$ cat src/rtl/ped_signal_ctrl.sv
// Pedestrian WALK / DON'T WALK controller for the NS and EW crosswalks, keyed on the north and east lights.
// Optional PED_COUNTDOWN_EN drives the clearance countdown outputs; otherwise they are tied to 0.
module ped_signal_ctrl #(
  parameter int WALK_CYCLES  = 20,
  parameter int FLASH_CYCLES = 15,
  parameter int FLASH_HALF   = 2,
  parameter int CNT_W        = 8
) (
  input  logic             clk,
  input  logic             rst,
  input  logic [1:0]       north,
  input  logic [1:0]       south,
  input  logic [1:0]       east,
  input  logic [1:0]       west,
  input  logic             ns_req,
  input  logic             ew_req,
  output logic             ns_ack,
  output logic             ew_ack,
  output logic             ns_walk,
  output logic             ew_walk,
  output logic             ns_dont_walk,
  output logic             ew_dont_walk,
  output logic [CNT_W-1:0] ns_countdown,
  output logic [CNT_W-1:0] ew_countdown,
  output logic             fault
);

  typedef enum logic [1:0] {DONT_WALK, WALK, FLASH} state_e;

  localparam logic [1:0]       GREEN      = 2'd0;
  localparam logic [1:0]       RED        = 2'd2;
  localparam logic [CNT_W-1:0] WALK_LOAD  = CNT_W'(WALK_CYCLES - 1);
  localparam logic [CNT_W-1:0] FLASH_LOAD = CNT_W'(FLASH_CYCLES - 1);
  localparam logic [CNT_W-1:0] HALF_LAST  = CNT_W'(FLASH_HALF - 1);

  // Index 0 is the NS axis (keyed on north), index 1 the EW axis (keyed on east).
  logic [1:0] light [2];
  logic [1:0] req;
  assign light[0] = north;
  assign light[1] = east;
  assign req      = {ew_req, ns_req};

  state_e           state_q [2];
  state_e           state_d [2];
  logic [CNT_W-1:0] cnt_q   [2];
  logic [CNT_W-1:0] cnt_d   [2];
  logic [CNT_W-1:0] half_q  [2];
  logic [CNT_W-1:0] half_d  [2];
  logic [1:0]       prev_q  [2];
  logic [1:0]       prev_d  [2];
  logic [1:0]       latch_q, latch_d;
  logic [1:0]       walk_q, walk_d;
  logic [1:0]       dont_walk_q, dont_walk_d;
  logic [1:0]       ack_q, ack_d;
  logic             fault_q, fault_d;
  logic             fault_cond;
  logic [1:0]       green, entry;

  assign fault_cond = (north != south) || (east != west) || ((north != RED) && (east != RED));

  always_comb begin
    fault_d     = fault_q | fault_cond;
    latch_d     = latch_q | req;
    walk_d      = walk_q;
    dont_walk_d = dont_walk_q;
    ack_d       = 2'b00;
    green       = 2'b00;
    entry       = 2'b00;
    for (int a = 0; a < 2; a++) begin
      state_d[a] = state_q[a];
      cnt_d[a]   = cnt_q[a];
      half_d[a]  = half_q[a];
      prev_d[a]  = light[a];
      green[a]   = (light[a] == GREEN);
      entry[a]   = green[a] && (prev_q[a] != GREEN);

      // A fault raised this cycle already suppresses grants at this edge.
      if (fault_d) begin
        state_d[a]     = DONT_WALK;
        walk_d[a]      = 1'b0;
        dont_walk_d[a] = 1'b1;
        cnt_d[a]       = '0;
        half_d[a]      = '0;
      end else begin
        case (state_q[a])
          DONT_WALK: begin
            walk_d[a]      = 1'b0;
            dont_walk_d[a] = 1'b1;
            if (entry[a] && (latch_q[a] || req[a])) begin
              state_d[a]     = WALK;
              walk_d[a]      = 1'b1;
              dont_walk_d[a] = 1'b0;
              ack_d[a]       = 1'b1;
              latch_d[a]     = 1'b0;
              cnt_d[a]       = WALK_LOAD;
            end
          end
          WALK: begin
            if (!green[a]) begin
              state_d[a]     = DONT_WALK;
              walk_d[a]      = 1'b0;
              dont_walk_d[a] = 1'b1;
            end else if (cnt_q[a] == '0) begin
              state_d[a]     = FLASH;
              walk_d[a]      = 1'b0;
              dont_walk_d[a] = 1'b1;
              cnt_d[a]       = FLASH_LOAD;
              half_d[a]      = '0;
            end else begin
              cnt_d[a] = cnt_q[a] - CNT_W'(1);
            end
          end
          FLASH: begin
            if (!green[a] || (cnt_q[a] == '0)) begin
              state_d[a]     = DONT_WALK;
              walk_d[a]      = 1'b0;
              dont_walk_d[a] = 1'b1;
            end else begin
              cnt_d[a] = cnt_q[a] - CNT_W'(1);
              if (half_q[a] == HALF_LAST) begin
                dont_walk_d[a] = ~dont_walk_q[a];
                half_d[a]      = '0;
              end else begin
                half_d[a] = half_q[a] + CNT_W'(1);
              end
            end
          end
          default: begin
            state_d[a]     = DONT_WALK;
            walk_d[a]      = 1'b0;
            dont_walk_d[a] = 1'b1;
          end
        endcase
      end
    end
  end

  always_ff @(posedge clk or posedge rst) begin
    if (rst) begin
      for (int a = 0; a < 2; a++) begin
        state_q[a] <= DONT_WALK;
        cnt_q[a]   <= '0;
        half_q[a]  <= '0;
        prev_q[a]  <= RED;
      end
      latch_q     <= 2'b00;
      walk_q      <= 2'b00;
      dont_walk_q <= 2'b11;
      ack_q       <= 2'b00;
      fault_q     <= 1'b0;
    end else begin
      for (int a = 0; a < 2; a++) begin
        state_q[a] <= state_d[a];
        cnt_q[a]   <= cnt_d[a];
        half_q[a]  <= half_d[a];
        prev_q[a]  <= prev_d[a];
      end
      latch_q     <= latch_d;
      walk_q      <= walk_d;
      dont_walk_q <= dont_walk_d;
      ack_q       <= ack_d;
      fault_q     <= fault_d;
    end
  end

`ifdef PED_COUNTDOWN_EN
  // In FLASH the phase counter holds remaining-minus-one, so the display is one above it.
  logic [CNT_W-1:0] countdown_q [2];
  logic [CNT_W-1:0] countdown_d [2];

  always_comb begin
    for (int a = 0; a < 2; a++) begin
      countdown_d[a] = '0;
      if (state_d[a] == FLASH) countdown_d[a] = cnt_d[a] + CNT_W'(1);
    end
  end

  always_ff @(posedge clk or posedge rst) begin
    if (rst) begin
      countdown_q[0] <= '0;
      countdown_q[1] <= '0;
    end else begin
      countdown_q[0] <= countdown_d[0];
      countdown_q[1] <= countdown_d[1];
    end
  end

  assign ns_countdown = countdown_q[0];
  assign ew_countdown = countdown_q[1];
`else
  assign ns_countdown = '0;
  assign ew_countdown = '0;
`endif

  assign ns_ack       = ack_q[0];
  assign ew_ack       = ack_q[1];
  assign ns_walk      = walk_q[0];
  assign ew_walk      = walk_q[1];
  assign ns_dont_walk = dont_walk_q[0];
  assign ew_dont_walk = dont_walk_q[1];
  assign fault        = fault_q;

endmodule
$ cat config.mk
export PLATFORM = ihp-sg13g2
export DESIGN_NAME = ped_signal_ctrl
export DESIGN_NICKNAME = d
export VERILOG_FILES = /design/src/rtl/ped_signal_ctrl.sv
export SDC_FILE = /design/constraint.sdc
export NUM_CORES = 1
export LEC_CHECK = 0
export BUFFER_PORTS_ARGS = -buffer_cell sg13g2_buf_2
export CAP_MARGIN = 20
export CORE_MARGIN = 17
export CORE_UTILIZATION = 54
export CTS_CLUSTER_DIAMETER = 80
export DETAILED_ROUTE_END_ITERATION = 10
export PLACE_DENSITY = 0.77
export SETUP_SLACK_MARGIN = 0.3
export SKIP_CTS_REPAIR_TIMING = 1
export SLEW_MARGIN = 20
export SYNTH_ARGS = -nofsm -noshare
export SYNTH_HDL_FRONTEND = slang
export SYNTH_SLANG_ARGS = --single-unit
export TNS_END_PERCENT = 10
$ cat constraint.sdc
create_clock -name clk -period 4.1 [get_ports clk]
set_clock_uncertainty 0.2 [all_clocks]
set_input_delay 0.615 -clock clk [delete_from_list [all_inputs] [get_ports clk]]
set_output_delay 0.615 -clock clk [all_outputs]
set_load 0.03 [all_outputs]
Word level (Yosys, flattened, before mapping)
Cells that the tools add are included.

cells by class
  $add $sub $neg = 4
  equal/unequal tests = 24
  multiplexer cells = 72
  bitwise logic cells = 4
  reductions and logical operators = 35

operator list
  kind                   count
  $mux W8                20
  $pmux W8 S3            2
  $mux W1                32
  $pmux W8 S2            2
  $ne A3 B3 Y1 const B   10
  $mux W2                10
  $add A8 B1 Y8 const B  2
  $eq A8 B1 Y1 const B   2
  $logic_not A8 Y1       2
  $ne A4 B4 Y1 const B   4
  $reduce_and A4 Y1      4
  $sub A8 B1 Y8 const B  2
  $pmux W1 S3            4
  $pmux W2 S3            2
  $logic_not A2 Y1       4
  $reduce_and A2 Y1      4
  $reduce_bool A4 Y1     2
  $logic_or A1 B1 Y1     6
  $reduce_and A3 Y1      2
  $reduce_bool A3 Y1     2
  $logic_and A1 B1 Y1    5
  $eq A2 B1 Y1 const B   2
  $eq A2 B2 Y1 const B   2
  $ne A2 B2 Y1           2
  6 further kinds        10

word-level totals
  bits in registers = 49
  output and inout bits = 23

Longest topological paths before layout
Gate-level depths: netlist (run 1).

  depth after elaboration = 6
  depth in mapped cells = 9

Worst setup path before layout (run 1)
No wires, ideal clock.

  path kind = input to register
  from = input east[0]
  to = register cnt_q[12] in the netlist's numbering
  library setup time = 0.116 ns
  arrival = 1.482 ns
  setup slack = 2.302 ns
  stages = 8
  path buffers = 2
  cells stage by stage = nand2b_1 > or3_1 > a221oi_1 > buf_2 > buf_8 > nand3_1 > a22oi_1 > and2_1

on the way
  longest elaborated chain between the ends = 6
  elaborated cells on any way between the ends = 12
  classes of those cells = eq/ne (5); mux (1); bitwise (1); reduce/logical (5)

ends and longest elaborated chain
  element                                                              RTL line  source
  start, declared                                                      13        input logic [1:0] east,
  $ne A2 B2 Y1                                                         59        assign fault_cond = (north != south) || (east != west) || ((north != RED) && (east != RED));
  $logic_or A1 B1 Y1 or $logic_and A1 B1 Y1 (tied branches)            59
  $logic_or A1 B1 Y1 *                                                 59
  $or A1 B1 Y1 *                                                       62        fault_d = fault_q | fault_cond;
  $ne A3 B3 Y1 (no source line) or $reduce_bool A4 Y1 (tied branches)  n/a
  $reduce_and A4 Y1 (no source line)                                   n/a
  end signal, assigned by index                                        154       cnt_q[a] <= cnt_d[a];
  end, declared                                                        45        logic [CNT_W-1:0] cnt_q [2];

Every way passes the cells marked *; elsewhere a longest branch is shown, timed or not.
A chain may end at the register's enable or synchronous reset.

Worst setup path in the final report (run 1)
  from = input east[0]
  to = register half_q[13] in the netlist's numbering

on the way
  longest elaborated chain between the ends = 6
  elaborated cells on any way between the ends = 12
  classes of those cells = eq/ne (5); mux (1); bitwise (1); reduce/logical (5)

ends and longest elaborated chain
  element                                                              RTL line  source
  $ne A2 B2 Y1                                                         59
  $logic_or A1 B1 Y1 or $logic_and A1 B1 Y1 (tied branches)            59
  $logic_or A1 B1 Y1 *                                                 59
  $or A1 B1 Y1 *                                                       62
  $ne A3 B3 Y1 (no source line) or $reduce_bool A3 Y1 (tied branches)  n/a
  $reduce_and A4 Y1 (no source line)                                   n/a
  end signal, assigned by index                                        155       half_q[a] <= half_d[a];
  end, declared                                                        47        logic [CNT_W-1:0] half_q [2];

Marks and branches as above.

==> impl_metrics.csv, run 1 <==
group,metric,value,unit
status,status,"finished clean",
final_layout,antenna_cells,0,
yosys,ys_ff_latch,49,
yosys,yosys.cell_types.count,32,
timing,max_freq,466.7,MHz
clocking,clock_latency,0.23,ns
drt,vias,2374,
setup_path,crit_fanout,8,
setup_path,start_kind,"input pin",
timing,rsz0062_at_grt,"no",
setup_path,cp_common_cell,"buf_1",
clocking,root_buffer,"buf_4",
timing,timing.slew.headroom,83.72,%
final_layout,finalNetCount,381,
clocking,cts.clk_slew.worst_paths,0.05,ns
floorplan,initial_utilization,55.70,%
setup_path,cp-end-kind,"register",
drt,drc_errors,0,
placement,port_buffers,18,
setup_path,r2r_start,"cnt_q[0]",
placement,hpwl,6.459,mm
placement,placedCellCount,358,
timing,drv_fanout,0,
timing,tightestPinTransition,0.4082,ns
setup_path,reg2reg_slack,2.35,ns
global_route,grtUsageTotal,6.844,%
final_layout,drive_gt1_share,8.824,%
clocking,htree_levels,3,
placement,place_area,5229,um2
drt,firstDrtPassIters,4,
setup_path,rr_endpoint,"half_q[1]",
yosys,synth_area,5079,um2
drt,drt-total-wl,8.373,mm
setup_path,path_cells,"buf_2, nand2b_1, or3_1, a221oi_1, buf_1, buf_1, nand2_1, o21ai_1, a21o_1",
setup_path,worst-setup-path-type,"in2reg",
clocking,cts_tree,"done",
final_layout,finish.instance_area,5398,um2
clocking,cts_buffers,9,
timing,maxSlewViolCount,0,
drt,drt_iter0_drc,146,
setup_path,critical_path_required,4.01,ns
setup_path,r2r_cells,6,
final_layout,syn_to_final_growth,6.288,%
drt,top_layer,"Metal4",
yosys,ys_seq_area_share,47.27,%
flow_run,maxCapViolCount,0,
timing,min_period,2.143,ns
global_route,antenna_found_initial,0,
global_route,grt_pass1_vias,2315,
floorplan,pin_count,35,
floorplan,rows,25,
timing,finalSetupViolCount,0,
placement,place_congestion,0.4751,
pwr,power_density,160.3,nW/um2
yosys,synth_cells,338,
min_path,hp-start,"cnt_q[15]",
global_route,grt_max_degree,9,
final_layout,final_util,59.20,%
floorplan,core_area,9117,um2
drt,route.metal4.wl,278,um
pwr,leakagePower,250.1,nW
drt,drt.antenna.violating_nets,0,
clocking,clockBufferDepth,2,
drt,wl_metal2,4.400,mm
min_path,worstHoldEndpoint,"cnt_q[15]",
timing,fin_crit_sh,52.26,%
floorplan,die_y,131.0,um
floorplan,fp.dieW,131.0,um
yosys,yosys_warnings,1,
global_route,grt-ovfl-total,0,
setup_path,crit_arrival,2.05,ns
yosys,synth.avg_cell_area,15.03,um2
pwr,vdd_drop_max,1.445,mV
min_path,min_path_type,"reg2reg",
floorplan,dieArea,17150,um2
clocking,numClockSinks,49,
setup_path,crit_slowest_cell,"a221oi_1",
final_layout,final_cells,374,
min_path,hold_depth,1,
timing,tns,0,ns
floorplan,taps,0,
global_route,grt_first_pass_wirelength,13.85,mm
timing,finalHoldViolCount,0,
drt,metal3_length,3.695,mm
drt,wl_per_cell,22.39,um
setup_path,cpPeakStageDelay,0.33,ns
drt,viasPerCell,6.348,
-- through the flow --
stage                     power (mW)  hold slack [ns]  setup slack [ns]
after floorplan               0.6724          0.06559             2.220
after global placement        0.6777          0.07990             1.808
after detailed placement      0.6781          0.08270             1.720
after CTS                     0.8711          0.09781             1.959
after global routing          0.8906           0.1146             1.786
final                         0.8654          0.09171             1.957
-- kinds of logic (layout without fill, tap and decap cells) --
logic type,after synthesis,in the layout,share of synthesized area [%]
buffers and inverters,44,65,6.181
multiplexers,3,3,1.072
other,1,16,0.1429
AND/OR/NAND/NOR,170,170,31.33
flip-flops,49,49,47.27
XOR/XNOR,3,3,0.8575
AO/OA/AOI/OAI,68,68,13.14
-- registers in the layout, indices dropped and copies added, names as in the netlist --
register and cells:
prev_q 4, fault 1, walk_q 2, ack_q 2
state_q 4, dont_walk_q 2, half_q 16, latch_q 2
cnt_q 16
-- power by group --
group,internal [mW],switching (mW)
sequential,0.639,0.000235
combinational,0.00779,0.0221
clock,0.0862,0.110
-- cell usage in the layout, fill, tap and decap left out, types with 7 or more instances in the layout --
master,instances
a21oi_1,19
and2_1,15
buf_1,13
buf_2,18
buf_4,9
dfrbpq_1,49
inv_1,25
nand2_1,27
nand2b_1,14
nand3_1,20
nand3b_1,7
nor2_1,33
nor2b_1,9
nor3_1,11
o21ai_1,34
tielo,16
-- area by class of cell --
type / instances / area (um2)
Clock buffer: 9 / 130.6
Clock inverter: 7 / 38.10
Fill cell: 514 / 3720
Inverter: 18 / 97.98
Multi-Input combinational cell: 244 / 2357
Sequential cell: 49 / 2400
Tie cell: 16 / 116.1
Timing Repair Buffer: 31 / 257.6
-- routing by layer --
| layer | global-route usage, % | vias to the layer above |
|---|---|---|
| Metal4 | 0 | 0 |
| Metal1 | - | 1244 |
| Metal3 | 10.54 | 64 |
| Metal5 | 0 | - |
| Metal2 | 17.76 | 1066 |
-- synthesized netlist by cell type (all sizes together) --
master / count / share of area (%)
a21o: 5 / 1.3
a21oi: 20 / 3.7
a221oi: 3 / 0.86
a22oi: 6 / 1.3
and2: 15 / 2.7
and3: 6 / 1.5
and4: 2 / 0.57
buf: 26 / 4.3
dfrbpq: 49 / 47
inv: 18 / 1.9
mux2: 3 / 1.1
nand2: 27 / 3.9
nand2b: 14 / 2.5
nand3: 20 / 3.6
nand3b: 7 / 1.8
nand4: 4 / 0.86
nor2: 33 / 4.7
nor2b: 10 / 1.9
nor3: 11 / 2.0
nor4: 10 / 3.0
o21ai: 34 / 6.1
or2: 5 / 0.89
or3: 3 / 0.75
or4: 3 / 0.86
tielo: 1 / 0.14
xnor2: 2 / 0.57
xor2: 1 / 0.29
-- critical path, delay by kind of cell --
family / cells / cell delay [ns]
and+or+nand+nor: 3 / 0.39
AOI/OAI and AO/OA: 3 / 0.58
buffers and inverters: 3 / 0.48
-- how the worst max path moves through the flow --
stage	depth (start not counted)	to	startpoint	slack, ns
3_3_place_gp	9	half_q[9]	east[0]	1.81
5_1_grt	9	half_q[9]	east[0]	1.79
3_5_place_dp	9	half_q[13]	east[0]	1.72
6_report	9	half_q[13]	east[0]	1.96
4_1_cts	9	half_q[13]	east[0]	1.96
2_1_floorplan	1	ack_q[0]	rst	2.22
No activity file was read; power rests on OpenSTA's default activity.
==> inputs of run 2 (changes only) <==
--- a/config.mk
+++ b/config.mk
@@ -5,6 +5,7 @@
 export SDC_FILE = /design/constraint.sdc
 export NUM_CORES = 1
 export LEC_CHECK = 0
+export ABC_AREA = 1
 export BUFFER_PORTS_ARGS = -buffer_cell sg13g2_buf_2
 export CAP_MARGIN = 20
 export CORE_MARGIN = 17
==> constraint.sdc (replaced) <==
create_clock -name clk -period 2.1 [get_ports clk]
set_clock_uncertainty 0.2 [all_clocks]
set_input_delay 0.315 -clock clk [delete_from_list [all_inputs] [get_ports clk]]
set_output_delay 0.315 -clock clk [all_outputs]
set_load 0.03 [all_outputs]
==> impl_metrics.csv, run 2 <==
group,metric,value,unit
status,status,"finished clean",
timing,min_period,1.687,ns
floorplan,initial_utilization,56.61,%
yosys,synth.avg_cell_area,13.16,um2
drt,viasPerCell,5.643,
timing,finalHoldViolCount,0,
setup_path,crit_fanout,6,
clocking,cts_buffers,9,
timing,max_freq,592.7,MHz
global_route,grt_max_degree,9,
yosys,yosys.cell_types.count,29,
drt,metal3_length,3.845,mm
clocking,numClockSinks,49,
setup_path,cp-end-kind,"register",
floorplan,rows,25,
yosys,yosys_warnings,1,
drt,wl_per_cell,19.13,um
clocking,cts_tree,"done",
floorplan,core_area,9253,um2
drt,firstDrtPassIters,4,
yosys,yosysMostFrequentCell,"nand2_1",
pwr,power_density,296.8,nW/um2
placement,hpwl,6.728,mm
yosys,synth_cells,398,
pwr,leakagePower,243.5,nW
clocking,clockBufferDepth,2,
drt,route.metal4.wl,258,um
min_path,min_path_type,"in2reg",
final_layout,finalNetCount,453,
global_route,antenna_found_initial,0,
final_layout,drive_gt1_share,12.56,%
clocking,cts.clk_slew.worst_paths,0.05,ns
setup_path,worst-setup-path-type,"reg2reg",
yosys,ys_seq_area_share,45.83,%
timing,maxSlewViolCount,0,
drt,drc_errors,0,
global_route,grt_first_pass_wirelength,14.57,mm
floorplan,fp.dieW,132.5,um
final_layout,final_cell_mix,"nand2_1, inv_1, dfrbpq_1",
drt,drt-total-wl,8.533,mm
setup_path,crit_arrival,1.61,ns
global_route,grt_use_metal2,17.91,%
floorplan,pin_count,35,
drt,drt_iter0_drc,184,
drt,wl_metal2,4.429,mm
timing,rsz0062_at_grt,"yes",
yosys,synth_ff_type,"dfrbpq_1",
placement,place_congestion,0.5260,
timing,drv_fanout,0,
final_layout,final_util,61.65,%
floorplan,taps,0,
clocking,htree_levels,3,
floorplan,dieArea,17550,um2
flow_run,maxCapViolCount,0,
setup_path,reg2reg_slack,0.41,ns
timing,finalSetupViolCount,0,
yosys,synth_commonest_cells,"nand2_1, inv_1, dfrbpq_1",
yosys,yosysTopAreaCell,"dfrbpq_1",
placement,port_buffers,18,
final_layout,syn_to_final_growth,8.902,%
final_layout,top_regs,"cnt_q x16, half_q x16",
global_route,grt.busiest_layer,"Metal2",
global_route,use_metal3,11.36,%
final_layout,final_common_cell,"nand2_1",
clocking,clock_latency,0.23,ns
clocking,root_buffer,"buf_4",
drt,vias,2517,
timing,timing.slew.headroom,90.66,%
floorplan,die_y,132.5,um
global_route,grt-ovfl-total,0,
global_route,metal4_usage,0.02682,%
final_layout,antenna_cells,0,
timing,tns,0,ns
yosys,synth_top_area_share,45.83,%
timing,tightestPinTransition,0.2342,ns
setup_path,critical_path_required,2.02,ns
timing,fin_crit_sh,80.35,%
drt,drt.antenna.violating_nets,0,
yosys,synth_area,5238,um2
global_route,grt_pass1_vias,2545,
yosys,synth_area_leaders,"dfrbpq_1, nand2_1, nor2_1",
setup_path,start_kind,"register",
yosys,ys_ff_latch,49,
pwr,vdd_drop_max,2.302,mV
global_route,grtUsageTotal,7.128,%
## run 2: cell count changes after synthesis, moves of 9 or more
cell | previous run | this run
nand2_2 | 0 | 9
nand2_1 | 27 | 87
inv_1 | 18 | 51
and2_1 | 15 | 2
nor2_1 | 33 | 45
## run 2: per-stage QoR
stage | hold slack (ns) | area, um2 | power (mW) | worst slack, ns | std cells
after floorplan | 0.06572 | 5347 | 1.315 | 0.5204 | 413
after global placement | 0.07571 | 5470 | 1.328 | 0.2187 | 425
after detailed placement | 0.08417 | 5470 | 1.329 | 0.1948 | 425
after CTS | -0.01350 | 5639 | 1.705 | 0.3568 | 441
after global routing | 0.005123 | 5704 | 1.755 | 0.2708 | 446
final | 0.02490 | 5704 | 1.693 | 0.4127 | 446
## run 2: layout make-up
| type | instances | area [um2] |
|---|---|---|
| Fill cell | 515 | 3549 |
| Clock buffer | 9 | 130.6 |
| Multi-Input combinational cell | 275 | 2402 |
| Inverter | 57 | 321.1 |
| Tie cell | 16 | 116.1 |
| Timing Repair Buffer | 33 | 295.7 |
| Sequential cell | 49 | 2400 |
| Clock inverter | 7 | 38.10 |
## run 2: path summary, 6_finish.rpt
path | depth (start not counted) | start | to
max in group asynchronous | 4 | rst | half_q[3]
worst max-delay path | 10 | cnt_q[8] | half_q[9]
worst min-delay path | 2 | north[1] | prev_q[3]
min in group asynchronous | 2 | rst | half_q[15]
worst min register to register | 2 | half_q[4] | half_q[4]
worst max register to register | 10 | cnt_q[8] | half_q[9]
## run 2: cells by family (layout without fill, tap and decap cells)
logic type	Yosys count	in the layout	share of synthesized area, %
xor gates and xnor gates	7	7	1.940
and+or+nand+nor	218	218	34.71
other	1	16	0.1386
buffers and inverters	73	106	8.348
DFF	49	49	45.83
AOI/OAI and AO/OA	50	50	9.041
## run 2: critical path: stages (launching register included)
cell	delay, ns
dfrbpq_1	0.21
nor2_2	0.10
nand3_1	0.19
nor3_2	0.18
nand3_1	0.16
buf_1	0.13
a21oi_2	0.12
nand2_2	0.13
inv_2	0.06
nand2_1	0.06
nand2_1	0.04
## run 2: routing by layer
metal | vias up | part of all wire (%)
Metal5 | - | 0
Metal4 | 0 | 3.0
Metal3 | 50 | 45
Metal2 | 1114 | 52
Metal1 | 1353 | -
## run 2: where the power goes
| group | total (mW) | switching [mW] | internal (mW) |
|---|---|---|---|
| clock network | 0.379 | 0.211 | 0.168 |
| registers | 1.25 | 0.000562 | 1.25 |
| logic | 0.0650 | 0.0475 | 0.0174 |
| total | 1.69 | 0.259 | 1.43 |
==> inputs of run 3 (changes only) <==
--- a/config.mk
+++ b/config.mk
@@ -5,14 +5,14 @@
 export SDC_FILE = /design/constraint.sdc
 export NUM_CORES = 1
 export LEC_CHECK = 0
-export ABC_AREA = 1
+export ABC_AREA = 0
 export BUFFER_PORTS_ARGS = -buffer_cell sg13g2_buf_2
 export CAP_MARGIN = 20
 export CORE_MARGIN = 17
-export CORE_UTILIZATION = 54
+export CORE_UTILIZATION = 53
 export CTS_CLUSTER_DIAMETER = 80
 export DETAILED_ROUTE_END_ITERATION = 10
-export PLACE_DENSITY = 0.77
+export PLACE_DENSITY = 0.79
 export SETUP_SLACK_MARGIN = 0.3
 export SKIP_CTS_REPAIR_TIMING = 1
 export SLEW_MARGIN = 20
==> constraint.sdc (replaced) <==
create_clock -name clk -period 1.42 [get_ports clk]
set_clock_uncertainty 0.2 [all_clocks]
set_input_delay 0.213 -clock clk [delete_from_list [all_inputs] [get_ports clk]]
set_output_delay 0.213 -clock clk [all_outputs]
set_load 0.03 [all_outputs]
==> impl_metrics.csv, run 3 (same netlist as run 1, synthesis figures left out) <==
group,metric,value,unit
status,status,"finished, violations left",
status,violations,"hold timing, setup timing",
floorplan,taps,0,
timing,min_period,1.425,ns
global_route,grt_pass1_vias,2579,
clocking,htree_levels,3,
drt,wl_per_cell,21.32,um
clocking,cts.clk_slew.worst_paths,0.05,ns
pwr,finalPower,2.529,mW
final_layout,final_cell_mix,"buf_1, dfrbpq_1, o21ai_1",
pwr,power_density,412.2,nW/um2
global_route,grt-ovfl-total,0,
timing,finalHoldViolCount,1,
final_layout,drive_gt1_share,16.67,%
floorplan,core_area,9208,um2
floorplan,initial_utilization,55.15,%
final_layout,final_cells,444,
drt,viasPerCell,5.966,
timing,whs,-0.003686,ns
setup_path,critical_path_required,1.33,ns
pwr,vdd_drop_max,9.371,mV
floorplan,fp.dieW,131.9,um
clocking,clock_latency,0.23,ns
setup_path,crit_arrival,1.34,ns
timing,max_freq,701.9,MHz
floorplan,rows,25,
drt,firstDrtPassIters,4,
pwr,leakagePower,220.1,nW
final_layout,finalNetCount,451,
drt,drc_errors,0,
clocking,clockBufferDepth,2,
flow_run,maxCapViolCount,0,
timing,maxSlewViolCount,0,
clocking,cts_tree,"done",
timing,rsz0062_at_grt,"yes",
global_route,grtUsageTotal,7.540,%
floorplan,dieArea,17400,um2
floorplan,die_y,131.9,um
placement,place_congestion,0.4832,
timing,tns,-0.004651,ns
min_path,hp-start,"ns_req",
placement,placedCellCount,421,
final_layout,top_regs,"cnt_q x16, half_q x16",
final_layout,syn_to_final_growth,20.79,%
clocking,root_buffer,"buf_4",
setup_path,r2r_start,"cnt_q[11]",
final_layout,final_util,66.62,%
placement,hpwl,7.193,mm
setup_path,rr_endpoint,"half_q[11]",
final_layout,antenna_cells,0,
drt,drt_iter0_drc,198,
clocking,cts_buffers,9,
setup_path,r2r_cells,6,
placement,pre_cts_ws,-0.1993,ns
min_path,min_path_type,"in2reg",
final_layout,final_common_cell,"buf_1",
setup_path,worst-setup-path-type,"reg2reg",
timing,setup_slack,-0.004651,ns
min_path,hold_depth,3,
drt,vias,2649,
timing,tightestPinTransition,0.2474,ns
setup_path,crit_fanout,4,
timing,timing.slew.headroom,90.13,%
floorplan,pin_count,35,
setup_path,start_kind,"register",
clocking,numClockSinks,49,
drt,drt-total-wl,9.465,mm
timing,fin_crit_sh,100.3,%
timing,finalSetupViolCount,1,
global_route,grt_max_degree,9,
final_layout,n_fill_cell,482,
setup_path,cp-end-kind,"register",
min_path,worstHoldEndpoint,"latch_q[0]",
drt,drt.antenna.violating_nets,0,
global_route,grt_first_pass_wirelength,15.24,mm
timing,drv_fanout,0,
global_route,antenna_found_initial,0,
placement,port_buffers,18,
setup_path,reg2reg_slack,-0.005,ns
==> run 3: area by class of cell <==
class | instances | area [um2] | area share (%)
Clock buffer | 9 | 130.6 | 2.130
Clock inverter | 7 | 38.10 | 0.6211
Inverter | 18 | 99.79 | 1.627
Multi-Input combinational cell | 244 | 2415 | 39.37
Sequential cell | 49 | 2417 | 39.40
Tie cell | 16 | 116.1 | 1.893
Timing Repair Buffer | 101 | 918.1 | 14.97
==> run 3: worst max path at each step <==
stage / start / to / depth (start not counted)
3_5_place_dp: east[0] / cnt_q[6] / 9
4_1_cts: cnt_q[4] / half_q[1] / 8
6_report: cnt_q[11] / half_q[11] / 6
2_1_floorplan: east[0] / cnt_q[12] / 8
3_3_place_gp: east[0] / half_q[15] / 10
5_1_grt: cnt_q[6] / half_q[1] / 8
==> run 3: through the flow <==
step / cell area [um2] / hold WS (ns)
floorplan: 5189 / 0.04523
global placement: 5763 / 0.07863
finish: 6134 / -0.003686
detailed placement: 5763 / 0.08854
CTS: 5931 / -0.05001
global route: 6134 / 0.006172
==> run 3: worst max-delay path: stages (launching register included) <==
cell,delay [ns]
dfrbpq_2,0.20
nor4_2,0.25
and3_1,0.19
o21ai_1,0.11
and2_2,0.14
or3_1,0.15
a21oi_1,0.07
==> run 3: power breakdown <==
group	internal [mW]	switching [mW]
logic	0.0376	0.0684
clock network	0.249	0.326
registers	1.85	0.000727
total	2.13	0.395
==> run 3: routing by layer <==
| layer | up-vias | track usage [%] | wire [um] |
|---|---|---|---|
| Metal5 | - | 0 | 0 |
| Metal4 | 0 | 0.2161 | 420 |
| Metal3 | 75 | 10.83 | 3664 |
| Metal2 | 1190 | 20.34 | 5380 |
| Metal1 | 1384 | - | - |
